File: src/rtl/memarb_pkg.sv
// Shared types and constants for the two-port memory arbiter.
package memarb_pkg;

  typedef enum logic [1:0] {
    ST_IDLE   = 2'd0,
    ST_ACCESS = 2'd1,
    ST_RESP   = 2'd2
  } state_t;

  localparam logic PORT_IF = 1'b0;
  localparam logic PORT_LS = 1'b1;

  // Round-robin pointer after reset: port 1 "went last", so port 0 wins the first tie.
  localparam logic LAST_RST = PORT_LS;

  function automatic logic misaligned(input logic [1:0] lsb);
    return lsb != 2'b00;
  endfunction

endpackage

File: src/rtl/rr_pick2.sv
// Combinational 2-way round-robin picker: masked ports never win, a tie goes to the port that did not win last.
module rr_pick2
  import memarb_pkg::*;
(
  input  logic [1:0] req,
  input  logic       last,
  input  logic [1:0] mask,
  output logic       valid,
  output logic       pick
);

  logic [1:0] w_elig;

  assign w_elig = req & ~mask;
  assign valid  = |w_elig;

  always_comb begin
    pick = PORT_IF;
    if (w_elig == 2'b11) begin
      pick = ~last;
    end else if (w_elig[1]) begin
      pick = PORT_LS;
    end
  end

endmodule

File: src/rtl/memarbiter.sv
// Two-port round-robin arbiter and sequencer in front of a single-port data memory
// that captures on the falling clock edge; one grant per IDLE/RESP decision slot.
module memarbiter
  import memarb_pkg::*;
#(
  parameter int addresswidth = 32,
  parameter int width        = 32
) (
  input  logic                    clk,
  input  logic                    reset,
  input  logic                    req0,
  input  logic                    req1,
  input  logic                    we0,
  input  logic                    we1,
  input  logic [addresswidth-1:0] addr0,
  input  logic [addresswidth-1:0] addr1,
  input  logic [width-1:0]        wdata0,
  input  logic [width-1:0]        wdata1,
  output logic                    ack0,
  output logic                    ack1,
  output logic [width-1:0]        rdata0,
  output logic [width-1:0]        rdata1,
  output logic                    err0,
  output logic                    err1,
  output logic [addresswidth-1:0] mem_address,
  output logic                    mem_write_en,
  output logic                    mem_read_en,
  output logic [width-1:0]        mem_data_in,
  input  logic [width-1:0]        mem_data_out,
  output logic                    busy
);

  state_t                  r_state;
  logic                    r_last;
  logic                    r_grant;
  logic                    r_we;
  logic                    r_mis;
  logic                    r_ack0;
  logic                    r_ack1;
  logic                    r_err0;
  logic                    r_err1;
  logic                    r_busy;
  logic                    r_wen;
  logic                    r_ren;
  logic [addresswidth-1:0] r_maddr;
  logic [width-1:0]        r_mdin;
  logic [width-1:0]        r_rdata0;
  logic [width-1:0]        r_rdata1;

  logic                    w_valid;
  logic                    w_pick;
  logic [1:0]              w_mask;
  logic                    w_sel_we;
  logic                    w_sel_mis;
  logic [addresswidth-1:0] w_sel_addr;
  logic [width-1:0]        w_sel_wdata;

  // The port being acked still holds req during RESP; keep it out of that slot's arbitration.
  assign w_mask = (r_state == ST_RESP) ? ((r_grant == PORT_LS) ? 2'b10 : 2'b01) : 2'b00;

  rr_pick2 u_pick (
    .req   ({req1, req0}),
    .last  (r_last),
    .mask  (w_mask),
    .valid (w_valid),
    .pick  (w_pick)
  );

  assign w_sel_we    = (w_pick == PORT_LS) ? we1    : we0;
  assign w_sel_addr  = (w_pick == PORT_LS) ? addr1  : addr0;
  assign w_sel_wdata = (w_pick == PORT_LS) ? wdata1 : wdata0;
  assign w_sel_mis   = misaligned(w_sel_addr[1:0]);

  always_ff @(posedge clk) begin
    if (reset) begin
      r_state  <= ST_IDLE;
      r_last   <= LAST_RST;
      r_grant  <= PORT_IF;
      r_we     <= 1'b0;
      r_mis    <= 1'b0;
      r_ack0   <= 1'b0;
      r_ack1   <= 1'b0;
      r_err0   <= 1'b0;
      r_err1   <= 1'b0;
      r_busy   <= 1'b0;
      r_wen    <= 1'b0;
      r_ren    <= 1'b0;
      r_maddr  <= '0;
      r_mdin   <= '0;
      r_rdata0 <= '0;
      r_rdata1 <= '0;
    end else begin
      r_ack0 <= 1'b0;
      r_ack1 <= 1'b0;
      r_err0 <= 1'b0;
      r_err1 <= 1'b0;
      r_wen  <= 1'b0;
      r_ren  <= 1'b0;
      case (r_state)
        ST_IDLE, ST_RESP: begin
          if (w_valid) begin
            r_state <= ST_ACCESS;
            r_grant <= w_pick;
            r_last  <= w_pick;
            r_we    <= w_sel_we;
            r_mis   <= w_sel_mis;
            r_maddr <= w_sel_addr;
            r_mdin  <= w_sel_wdata;
            // A misaligned access walks through ACCESS/RESP without touching memory.
            r_wen   <= w_sel_we & ~w_sel_mis;
            r_ren   <= ~w_sel_we & ~w_sel_mis;
            r_busy  <= 1'b1;
          end else begin
            r_state <= ST_IDLE;
            r_busy  <= 1'b0;
          end
        end
        ST_ACCESS: begin
          r_state <= ST_RESP;
          r_busy  <= 1'b1;
          if (r_grant == PORT_IF) begin
            r_ack0 <= 1'b1;
            r_err0 <= r_mis;
            if (!r_we && !r_mis) begin
              r_rdata0 <= mem_data_out;
            end
          end else begin
            r_ack1 <= 1'b1;
            r_err1 <= r_mis;
            if (!r_we && !r_mis) begin
              r_rdata1 <= mem_data_out;
            end
          end
        end
        default: begin
          r_state <= ST_IDLE;
          r_busy  <= 1'b0;
        end
      endcase
    end
  end

  assign ack0         = r_ack0;
  assign ack1         = r_ack1;
  assign err0         = r_err0;
  assign err1         = r_err1;
  assign rdata0       = r_rdata0;
  assign rdata1       = r_rdata1;
  assign busy         = r_busy;
  assign mem_address  = r_maddr;
  assign mem_write_en = r_wen;
  assign mem_read_en  = r_ren;
  assign mem_data_in  = r_mdin;

endmodule

File: config.mk
export PLATFORM = ihp-sg13g2
export DESIGN_NAME = memarbiter
export DESIGN_NICKNAME = d
export VERILOG_FILES = /design/src/rtl/memarb_pkg.sv /design/src/rtl/rr_pick2.sv /design/src/rtl/memarbiter.sv
export SDC_FILE = /design/constraint.sdc
export NUM_CORES = 1
export LEC_CHECK = 0
export ABC_AREA = 1
export CAP_MARGIN = 40
export CORE_MARGIN = 18
export CORE_UTILIZATION = 65
export DETAILED_ROUTE_END_ITERATION = 8
export DONT_BUFFER_PORTS = 1
export GPL_ROUTABILITY_DRIVEN = 0
export PLACE_DENSITY_LB_ADDON = 0.2
export REMOVE_ABC_BUFFERS = 1
export SKIP_LAST_GASP = 1
export SYNTH_ARGS = -nofsm -noshare
export SYNTH_HDL_FRONTEND = slang
export SYNTH_SLANG_ARGS = --single-unit
File: constraint.sdc
create_clock -name clk -period 2.7 [get_ports clk]
set_input_delay 0.405 -clock clk [delete_from_list [all_inputs] [get_ports clk]]
set_output_delay 0.405 -clock clk [all_outputs]
set_load 0.01 [all_outputs]
Yosys cells after proc, flatten, opt, wreduce, memory -nomap -nowiden

Cells that the tools add are included.

Register bits after elaboration: 141
Input port bits: 166
Output and inout bits: 135

Equality and inequality tests: 3
Mux-type cells: 13
Bitwise logic cells: 11
Reductions and logical operators: 14

Operators by type and width:

| cell               | count |
|---|---|
| $mux 32            | 2 |
| $reduce_or 3->1    | 3 |
| $mux 1             | 7 |
| $not 1->1          | 7 |
| $reduce_and 3->1   | 2 |
| $reduce_or 2->1    | 3 |
| $eq 2x2->1 const B | 2 |
| $mux 2             | 2 |
| $pmux 2 s2         | 1 |
| $and 1x1->1        | 2 |
| $and 2x2->2        | 1 |
| $eq 2x1->1 const B | 1 |
| $logic_not 1->1    | 2 |
| $logic_not 2->1    | 1 |
| $not 2->2          | 1 |
| $pmux 1 s2         | 1 |
| $reduce_and 2->1   | 1 |
| $reduce_bool 2->1  | 1 |
| $logic_and 1x1->1  | 1 |

Logic depth before layout (Yosys ltp)

Gate-level depths: netlist of the first run.

Depth in word-level cells: 10
Mapped depth: 11

Modules after synthesis

Synthesis of the first run repeated with hierarchy kept, for this count alone.

Cell total of the unflattened synthesis: 799
Area total of the unflattened synthesis: 12686.3 um^2

Modules (own cells, without submodules):

| module     | instances | cells an instance | area each (um^2) |
|---|---|---|---|
| memarbiter | 1         | 792               | 12611.9 |
| rr_pick2   | 1         | 7                 | 74.4 |

Worst setup path before layout of the first run

Ideal clock, no wire load.

Kind: input to register
Start point: input port req1
End point: register r_wen, in the netlist mem_write_en
Arrival: 1037 ps
Data required time: 2580 ps
Slack: 1542 ps
Stages on the path: 7
Buffers on the path: 2
Path through: nor2b_1 > nand2_2 > buf_8 > buf_16 > o21ai_1 > nand2_2 > nor2_1

Word-level cells in the longest chain between the ends: 7
Elaborated cells on any way between the ends: 12
Those cells by class: 1 x eq/ne; 4 x mux; 4 x bitwise; 3 x reduce/logical

Ends and longest elaborated chain:

| item                                        | line                           | text |
|---|---|---|
| start: declaration                          | memarbiter.sv:12               | `input logic req1,` |
| $and 2x2->2 *                               | rr_pick2.sv:14                 | `assign w_elig = req & ~mask;` |
| $eq 2x2->1 / $mux 1 (equally long branches) | rr_pick2.sv:19, rr_pick2.sv:21 |  |
| $mux 1                                      | rr_pick2.sv:19                 | `if (w_elig == 2'b11) begin` |
| $mux 32                                     | memarbiter.sv:70               | `assign w_sel_addr = (w_pick == PORT_LS) ? addr1 : addr0;` |
| $reduce_bool 2->1                           | memarb_pkg.sv:17               | `return lsb != 2'b00;` |
| $not 1->1                                   | memarbiter.sv:110              | `r_wen <= w_sel_we & ~w_sel_mis;` |
| $and 1x1->1                                 | memarbiter.sv:110              |  |
| end signal: assignment                      | memarbiter.sv:110              |  |
| end: declaration                            | memarbiter.sv:43               | `logic r_wen;` |

Every way passes the cells marked *; elsewhere a longest branch is shown, timed or not.
A chain may end at the register's enable or synchronous reset.

Worst setup path after layout of the first run

Start point: register r_grant
End point: register r_mdin[20], in the netlist mem_data_in[20]

Word-level cells in the longest chain between the ends: 7
Elaborated cells on any way between the ends: 10
Those cells by class: 1 x eq/ne; 5 x mux; 2 x bitwise; 2 x reduce/logical

Ends and longest elaborated chain:

| item                                        | line                           | text |
|---|---|---|
| start: declaration                          | memarbiter.sv:35               | `logic r_grant;` |
| start signal: assignment                    | memarbiter.sv:103              | `r_grant <= w_pick;` |
| $mux 2 * (2 in a row)                       | memarbiter.sv:59               | `assign w_mask = (r_state == ST_RESP) ? ((r_grant == PORT_LS) ? 2'b10 : 2'b01) : 2'b00;` |
| $not 2->2 *                                 | rr_pick2.sv:14                 |  |
| $and 2x2->2 *                               | rr_pick2.sv:14                 |  |
| $eq 2x2->1 / $mux 1 (equally long branches) | rr_pick2.sv:19, rr_pick2.sv:21 |  |
| $mux 1                                      | rr_pick2.sv:19                 |  |
| $mux 32                                     | memarbiter.sv:71               | `assign w_sel_wdata = (w_pick == PORT_LS) ? wdata1 : wdata0;` |
| end signal: assignment                      | memarbiter.sv:108              | `r_mdin <= w_sel_wdata;` |
| end: declaration                            | memarbiter.sv:46               | `logic [width-1:0] r_mdin;` |

Marked as above.

==> results of run 1 <==
==> cells in the mapped netlist (all sizes together) <==
library cell and instances:
nor3 3, buf 49, dfrbpq 141, nor2b 1, inv 78, tiehi 1, o21ai 131, nor2 69
nand2b 62, nand3 9, a21oi 66, nand2 148
==> final timing paths <==
kind,start,end,cells after the start
max,r_grant,mem_data_in[20],11
min,reset,r_grant,1
max reg2reg,r_grant,mem_data_in[20],11
min reg2reg,r_we,r_we,2
==> flip-flops by register name, indices dropped and copies added, names as in the netlist <==
name	cells
err1	1
ack1	1
rdata1	32
mem_read_en	1
r_mis	1
r_grant	1
mem_address	32
r_state	2
r_last	1
r_we	1
mem_data_in	32
mem_write_en	1
ack0	1
err0	1
rdata0	32
busy	1
==> cell type report <==
cell class | instances | share of cell area
Tie cell | 141 | 0.07370
Clock inverter | 13 | 0.005096
Sequential cell | 141 | 0.4975
Inverter | 78 | 0.03175
Timing Repair Buffer | 72 | 0.03763
Multi-Input combinational cell | 489 | 0.2927
Clock buffer | 49 | 0.06168
==> stage by stage <==
| step | hold WS, ns | setup WS (ns) |
|---|---|---|
| after floorplan | 0.2715 | 0.6146 |
| after global placement | 0.2894 | 1.088 |
| after detailed placement | 0.2936 | 1.009 |
| after CTS | 0.02448 | 1.051 |
| after global routing | 0.006658 | 0.8295 |
| final | 0.04183 | 1.019 |
==> kinds of logic (layout without fill, tap and decap cells) <==
| family | after synthesis | in the layout | share of synthesized area |
|---|---|---|---|
| simple gates | 292 | 292 | 0.1890 |
| compound gates | 197 | 197 | 0.1483 |
| flops | 141 | 141 | 0.5733 |
| buf+inv | 127 | 212 | 0.08884 |
| other cells | 1 | 141 | 0.0006023 |
==> power groups by stage <==
stage / logic, W / clock network [W] / registers (W)
after floorplan: 0.000231 / 0 / 0.00314
after global placement: 0.000284 / 0 / 0.00318
after detailed placement: 0.000301 / 0 / 0.00319
after CTS: 0.000303 / 0.00150 / 0.00316
after global routing: 0.000356 / 0.00161 / 0.00316
final: 0.000310 / 0.00149 / 0.00315
==> worst reg2reg max path, delay by kind of cell (launching register included) <==
kind,cells,stage delay (ns)
compound gates,1,0.06
buf+inv,5,0.70
flops,1,0.24
simple gates,5,0.55
==> routing by layer <==
metal / global-route usage / part of all wire / up-vias
Metal5: 0 / 0.00023 / -
Metal4: 0 / 0.043 / 2
Metal3: 0.1848 / 0.45 / 191
Metal2: 0.2959 / 0.51 / 2494
Metal1: - / - / 2820
==> cell usage in the layout (no fill, tap or decap) <==
| cell | netlist | final |
|---|---|---|
| sg13g2_nand2_1 | 144 | 144 |
| sg13g2_o21ai_1 | 131 | 131 |
| sg13g2_buf_1 | 16 | 72 |
| sg13g2_a21oi_1 | 66 | 66 |
| sg13g2_buf_4 | 6 | 33 |
| sg13g2_buf_8 | 10 | 16 |
| sg13g2_nor2b_1 | 1 | 1 |
| sg13g2_nor2_1 | 67 | 67 |
| sg13g2_nand2b_1 | 62 | 62 |
| sg13g2_inv_4 | 3 | 3 |
| sg13g2_tiehi | 1 | 141 |
| sg13g2_nor2_2 | 2 | 2 |
| sg13g2_nand2_2 | 4 | 4 |
| sg13g2_inv_1 | 75 | 88 |
| sg13g2_nand3_1 | 9 | 9 |
| sg13g2_nor3_1 | 3 | 3 |
| sg13g2_dfrbpq_1 | 141 | 141 |
==> results.yml, run 1 <==
die:
  die_x_um: 172.2
  core_um2: 17970
  die_footprint_um2: 29640
  nWellTaps: 0
  start_util: 0.6705
  placementRows: 35
  die_h_um: 172.2
  num_io_pins: 301
drt:
  drc: 0
  vias: 5507
  wl_per_cell_um: 26.91
  antenna_violating_nets_post_route: 0
  drt_iter0_drc: 381
  metal3_wirelength_mm: 11.84
  wirelength_metal2_mm: 13.47
  drtPass1Iterations: 5
  routed-wl-metal4_mm: 1.125
  viasPerCell: 5.602
  routed_wirelength_mm: 26.45
cts:
  clock-sinks: 141
  postCtsResizedCells: 0
  cts-root-to-sink-buffers: 3
  cts_inserted_buffers: 49
  tritoncts: "built"
  clock_transition_time_at_the_flip_flop_clock_pins_of_the_worst_setup_and_hold_paths_ns: 0.04
  cts_max_level: 5
  cts_root_buffer: "sg13g2_buf_4"
  latest_clock_arrival_within_the_worst_skew_pair_ns: 0.43
  holdBufCountCts: 0
  cts.repair_timing.setup_buffer_count: 0
synthesis:
  synthesis.area_um2: 12050
  yosys.area.top_type: "sg13g2_dfrbpq_1"
  synth.ff_latch_count: 141
  yosysWarningCount: 1
  synthesis.area_per_instance_um2: 15.90
  postSynthCellCount: 758
  synthDominantCellAreaShare: 0.5733
  synth_cell_type_count: 19
  synth_top_cells_by_area: "sg13g2_dfrbpq_1 57%, sg13g2_o21ai_1 9.9%, sg13g2_nand2_1 8.7%"
  seq_area_frac_synth: 0.5733
run_status:
  violations: "max-fanout violations"
  run_status: "finished with violations"
setup_path:
  crit_buf_inv: 5
  critPathMaxStageDelay_ns: 0.24
  start_kind: "flip-flop"
  worstSetupPathType: "flip-flop to flip-flop"
  crit_path_frequent_cell: "sg13g2_buf_1"
  worst-endpoint-arrival_ns: 1.98
  timing.critical_path.cells: "inv_4 > nand3_1 > nand3_1 > nand2_2 > buf_1 > buf_1 > buf_1 > buf_1 > nand2b_1 > nand2_1 > o21ai_1"
  crit_required_ns: 3.00
  crit_family: "buffers and inverters"
  cp_slowest_cell: "sg13g2_dfrbpq_1"
  worst_setup_path_end_kind: "flip-flop"
  worst-path-max-fanout: 8
  r2r_slack_ns: 1.02
pwr:
  totalPowerFinal_w: 0.004951
  seqPwrFrac: 0.637
  power.share.clock: 0.301
  leakage_nw: 333.0
  share_comb_of_total_power: 0.063
  power_spent_charging_and_discharging_nets_w: 0.0009190
  worst_ir_drop_vdd_uv: 16500
  net_sw_frac: 0.1856
  cell_internal_pwr_w: 0.004032
  power.density_cell_area_nw_per_um2: 356.6
global_route:
  total_grt_usage: 0.1172
  vias_in_the_first_global_route: 5408
  wire_length_of_the_first_global_routing_pass_mm: 38.85
  grt_antenna_before_repair: 0
  grt.overflow.total: 0
  maximum_number_of_pins_on_one_net_before_global_route_repair: 17
sta:
  drv_fanout: 1
  worst_slew_pin_tran_ns: 0.2660
  fin_crit_sh: 0.6225
  worst_clock_skew_ns: 0.01910
  final.setup.tns_ns: 0
  report.final.setup_viol: 0
  final_hold_violating_endpoints: 0
  grt_setup_unrepaired: "no"
  min_period_ns: 1.681
  max-slew-margin-rel: 0.8939
  fmax_mhz: 594.9
  timing.final.max_slew_violations: 0
layout:
  multi_input_comb_area_um2: 4064
  layout.nets: 1138
  fin_area_um2: 13890
  flow.area_growth_from_synthesis_pct: 15.24
  n_antenna_cell: 0
  area.sequential_um2: 6907
  finish.cell_count_without_fillers: 983
  postLayoutCoreUtil: 0.7726
  final_layout_size_suffix_gt1_frac: 0.05900
  fillers: 759
placed_design:
  detailed_place_hpwl_mm: 21.76
  place_inst: 921
  portBuffers: 0
  postPlaceCellArea_um2: 12960
run:
  maxCapViolCount: 0
worst_hold_path:
  min-delay-path-class: "input pin to flip-flop"
Note: power is estimated with default switching activity, not from simulation.
==> inputs of run 2 (changes only) <==
CORE_UTILIZATION = 56   (was 65)
clock period = 1.52 ns   (was 2.7 ns; I/O delays follow)
==> results.yml, run 2 (synthesized netlist as in run 1, its figures left out) <==
placed_design:
  post-place-ws_ns: 0.09163
  detailed_place_hpwl_mm: 22.62
  place_inst: 934
  portBuffers: 0
drt:
  wl_per_cell_um: 30.47
  drt_iter0_drc: 495
  drtPass1Iterations: 5
  routed_wirelength_mm: 31.54
  vias: 5890
  viasPerCell: 5.691
  routed-wl-metal4_mm: 1.733
  routed.top_layer: "Metal5"
  wirelength_metal2_mm: 16.07
  drc: 0
  antenna_violating_nets_post_route: 0
  metal3_wirelength_mm: 13.65
die:
  die_x_um: 182.7
  placementRows: 38
  num_io_pins: 301
  start_util: 0.5730
  die_footprint_um2: 33370
  core_um2: 21030
  die_h_um: 182.7
  nWellTaps: 0
setup_path:
  worstSetupPathType: "flip-flop to flip-flop"
  cp_slowest_cell: "sg13g2_dfrbpq_1"
  worst_setup_path_end_kind: "flip-flop"
  worst-endpoint-arrival_ns: 1.61
  setup.worst_path.start: "r_grant"
  critPathMaxStageDelay_ns: 0.24
  worstReg2RegStart: "r_grant"
  worst-path-max-fanout: 8
  crit_required_ns: 1.74
  start_kind: "flip-flop"
  r2r_slack_ns: 0.13
  rr_worst_depth: 10
  critPathCapture: "mem_address[6]"
  critical_path.reg2reg.endpoint: "mem_address[6]"
  timing.critical_path.cells: "inv_4 > nand3_1 > nand3_1 > nand2_2 > inv_4 > buf_8 > buf_1 > nand2b_1 > nand2_1 > o21ai_1"
worst_hold_path:
  min-delay-path-class: "input pin to flip-flop"
sta:
  final_hold_violating_endpoints: 0
  fmax_mhz: 719.1
  grt_setup_unrepaired: "no"
  drv_fanout: 1
  worst_clock_skew_ns: 0.009900
  worst_slew_pin_tran_ns: 0.2049
  timing.final.max_slew_violations: 0
  max-slew-margin-rel: 0.9183
  final_critical_path_setup_slack_ns: 0.1293
  report.final.setup_viol: 0
  fin_crit_sh: 0.9149
  finalHoldWorstSlack_ns: 0.01490
  min_period_ns: 1.391
cts:
  tritoncts: "built"
  cts-root-to-sink-buffers: 3
  latest_clock_arrival_within_the_worst_skew_pair_ns: 0.37
  clock_transition_time_at_the_flip_flop_clock_pins_of_the_worst_setup_and_hold_paths_ns: 0.03
  cts_max_level: 5
  cts_root_buffer: "sg13g2_buf_8"
  clock-sinks: 141
  cts_inserted_buffers: 49
layout:
  final_layout_size_suffix_gt1_frac: 0.07536
  final_cell_mix: "144 x sg13g2_nand2_1, 141 x sg13g2_dfrbpq_1, 141 x sg13g2_tiehi, 131 x sg13g2_o21ai_1, 88 x sg13g2_inv_1"
  n_antenna_cell: 0
  layout.nets: 1190
  layout.cells.most_common: "sg13g2_nand2_1"
  finish.cell_count_without_fillers: 1035
  flow.area_growth_from_synthesis_pct: 27.65
pwr:
  worst_ir_drop_vdd_uv: 10840
  leakage_nw: 466.0
  power.density_cell_area_nw_per_um2: 704.1
run_status:
  run_status: "finished with violations"
  violations: "max-fanout violations"
global_route:
  grt.overflow.total: 0
  wire_length_of_the_first_global_routing_pass_mm: 43.68
  maximum_number_of_pins_on_one_net_before_global_route_repair: 17
  grt_antenna_before_repair: 0
  total_grt_usage: 0.1173
  vias_in_the_first_global_route: 5655
run:
  maxCapViolCount: 0
[run 2: cell types whose count changed in the layout (fill, tap and decap cells not counted)]
cell | previous run | this run
sg13g2_buf_1 | 72 | 66
sg13g2_buf_8 | 16 | 38
sg13g2_buf_4 | 33 | 3
sg13g2_buf_16 | 0 | 16
sg13g2_dlygate4sd3_1 | 0 | 38
sg13g2_buf_2 | 0 | 12
[run 2: critical path, delay by kind of cell (launching register included)]
family	cells	cell delay, ns
simple gates	5	0.56
buf+inv	4	0.35
compound gates	1	0.11
flops	1	0.24
[run 2: routing by layer]
metal,up-vias,global-route usage
Metal4,8,0.001751
Metal1,2925,-
Metal5,-,0.0006306
Metal2,2695,0.2973
Metal3,262,0.1829
[run 2: how the worst min path moves through the flow]
| stage | endpoint | from | slack [ns] | cells past startpoint |
|---|---|---|---|---|
| final | rdata1[9] | mem_data_out[9] | 0.01 | 2 |
| after global routing | mem_address[7] | addr0[7] | -0.0006 | 2 |
| after CTS | rdata1[19] | mem_data_out[19] | 0.0002 | 2 |
| after detailed placement | r_grant | reset | 0.29 | 1 |
| after global placement | r_we | r_we | 0.29 | 2 |
| after floorplan | r_we | r_we | 0.27 | 2 |
[run 2: per-stage QoR]
step                setup TNS (ns)  total power [W]    util  area [um^2]
CTS                              0          0.01077  0.7256        15260
finish                           0          0.01083  0.7314        15380
detailed placement               0         0.006243  0.6259        13160
global placement                 0         0.006209  0.6252        13150
floorplan                   -41.82         0.005984       -        12440
global route                     0          0.01116  0.7314        15380
[run 2: power by group]
part           switching [W]  internal (W)
clock network        0.00137       0.00314
logic               0.000415      0.000275
registers           0.000224       0.00540
[run 2: timing repair]
action | 4_1_cts | 5_1_grt
resized for setup | 0 | 0
hold buffers | 32 | 6
setup endpoints to repair | 0 | 3
endpoints found under the hold margin | 43 | 6
setup buffers | 0 | 1
[run 2: layout make-up]
type,count,area [um^2]
flip-flops and latches,141,6907
fillers,907,5648
multi-input cells,489,4064
clock buffers,49,1504
repair buffers,124,1370
tie cells,141,1023
inverters,78,440.9
clock inverters,13,70.76
==> inputs of run 3 (changes only) <==
--- a/config.mk
+++ b/config.mk
@@ -10,3 +10,3 @@
 export CORE_MARGIN = 18
-export CORE_UTILIZATION = 56
+export CORE_UTILIZATION = 55
 export DETAILED_ROUTE_END_ITERATION = 8
--- a/constraint.sdc
+++ b/constraint.sdc
@@ -3,2 +3,2 @@
 set_output_delay 0.228 -clock clk [all_outputs]
-set_load 0.01 [all_outputs]
+set_load 0.05 [all_outputs]
==> results.yml, run 3 (synthesized netlist as in run 1, its figures left out) <==
setup_path:
  worst-path-max-fanout: 8
  crit_required_ns: 1.73
  worst-endpoint-arrival_ns: 1.63
  worst_setup_path_end_kind: "flip-flop"
  start_kind: "flip-flop"
  worstSetupPathType: "flip-flop to flip-flop"
  rr_worst_depth: 10
global_route:
  vias_in_the_first_global_route: 5709
  total_grt_usage: 0.1177
  wire_length_of_the_first_global_routing_pass_mm: 44.10
  grt.overflow.total: 0
  grt_antenna_before_repair: 0
  maximum_number_of_pins_on_one_net_before_global_route_repair: 17
cts:
  clock_transition_time_at_the_flip_flop_clock_pins_of_the_worst_setup_and_hold_paths_ns: 0.03
  clock-sinks: 141
  latest_clock_arrival_within_the_worst_skew_pair_ns: 0.38
  cts_max_level: 5
  cts_root_buffer: "sg13g2_buf_8"
  cts-root-to-sink-buffers: 3
  cts_inserted_buffers: 49
  tritoncts: "built"
run_status:
  violations: "max-fanout violations"
  run_status: "finished with violations"
placed_design:
  post-place-ws_ns: 0.1631
  place_inst: 931
  portBuffers: 0
  detailed_place_hpwl_mm: 23.64
layout:
  flow.area_growth_from_synthesis_pct: 27.66
  finish.cell_count_without_fillers: 1036
  layout.nets: 1191
  area.sequential_um2: 6907
  postLayoutCoreUtil: 0.7267
  n_antenna_cell: 0
  final_layout_size_suffix_gt1_frac: 0.07529
  layout.cells.most_common: "sg13g2_nand2_1"
  multi_input_comb_area_um2: 4064
  fillers: 882
  final_cell_mix: "144 x sg13g2_nand2_1, 141 x sg13g2_dfrbpq_1, 141 x sg13g2_tiehi, 131 x sg13g2_o21ai_1, 88 x sg13g2_inv_1"
sta:
  final_hold_violating_endpoints: 0
  fin_crit_sh: 0.9339
  drv_fanout: 1
  fmax_mhz: 704.5
  report.final.setup_viol: 0
  timing.final.max_slew_violations: 0
  grt_setup_unrepaired: "no"
  worst_slew_pin_tran_ns: 0.3049
  min_period_ns: 1.419
  max-slew-margin-rel: 0.8784
  final_critical_path_setup_slack_ns: 0.1005
  worst_clock_skew_ns: 0.02213
  final.setup.tns_ns: 0
drt:
  drc: 0
  wirelength_metal2_mm: 16.42
  routed-wl-metal4_mm: 1.309
  metal3_wirelength_mm: 13.88
  vias: 5916
  wl_per_cell_um: 30.54
  antenna_violating_nets_post_route: 0
  routed_wirelength_mm: 31.64
  drtPass1Iterations: 5
  drt_iter0_drc: 460
  viasPerCell: 5.710
die:
  die_h_um: 184.0
  die_footprint_um2: 33860
  die_x_um: 184.0
  num_io_pins: 301
  start_util: 0.5693
  nWellTaps: 0
  core_um2: 21170
  placementRows: 38
pwr:
  worst_ir_drop_vdd_uv: 8145
  power.density_cell_area_nw_per_um2: 730.2
  leakage_nw: 481.5
run:
  maxCapViolCount: 0
worst_hold_path:
  min-delay-path-class: "input pin to flip-flop"
  timing.hold.worst_path_depth: 2
-- run 3: changes by cell type in the layout (fill, tap and decap cells not counted), sizes merged --
cell and change:
buf -1, dlygate4sd3 +2
-- run 3: path summary, 6_finish.rpt --
check / slack (ns) / from / to
worst max-delay path: 0.10 / r_grant / mem_address[5]
worst min-delay path: 0.01 / wdata1[22] / mem_data_in[22]
worst max register to register: 0.10 / r_grant / mem_address[5]
worst min register to register: 0.30 / r_we / r_we
-- run 3: per-stage QoR --
step	hold WS [ns]	instance area, um^2	total power, W
finish	0.01378	15380	0.01123
global route	-0.01106	15380	0.01157
CTS	0.0006058	15200	0.01118
detailed placement	0.2881	13130	0.006636
global placement	0.2862	13130	0.006597
floorplan	0.2715	12440	0.006379
-- run 3: worst max-delay path, cell delays in order (launching register included) --
cell and delay, ns:
sg13g2_dfrbpq_1 0.24, sg13g2_inv_4 0.06, sg13g2_nand3_1 0.06, sg13g2_nand2_1 0.09, sg13g2_nand2_1 0.07, sg13g2_nand2_2 0.07
sg13g2_nor2_2 0.15, sg13g2_buf_2 0.17, sg13g2_buf_2 0.15, sg13g2_nand2_1 0.09, sg13g2_o21ai_1 0.12
-- run 3: layer usage --
| layer | share of wire | GRT usage | vias to the layer above |
|---|---|---|---|
| Metal2 | 0.52 | 0.2974 | 2762 |
| Metal1 | - | - | 2935 |
| Metal5 | 0.00085 | 0 | - |
| Metal3 | 0.44 | 0.1827 | 215 |
| Metal4 | 0.041 | 0.003850 | 4 |
-- run 3: report_power, final --
part	switching [W]	internal (W)	total, W
clock	0.00138	0.00314	0.00453
combinational	0.000414	0.000270	0.000685
sequential	0.000619	0.00540	0.00602
total	0.00241	0.00882	0.0112
-- run 3: cell type report --
| class | count | area share |
|---|---|---|
| Sequential cell | 141 | 0.4490 |
| Multi-Input combinational cell | 489 | 0.2642 |
| Clock buffer | 49 | 0.09778 |
| Timing Repair Buffer | 125 | 0.08917 |
| Tie cell | 141 | 0.06653 |
| Inverter | 78 | 0.02866 |
| Clock inverter | 13 | 0.004600 |
-- run 3: what timing repair did --
action | in CTS | in global routing
setup endpoints to repair | 0 | 2
setup buffers | 0 | 3
hold buffers | 30 | 10
gates resized for setup | 0 | 1
hold endpoints to repair | 41 | 10
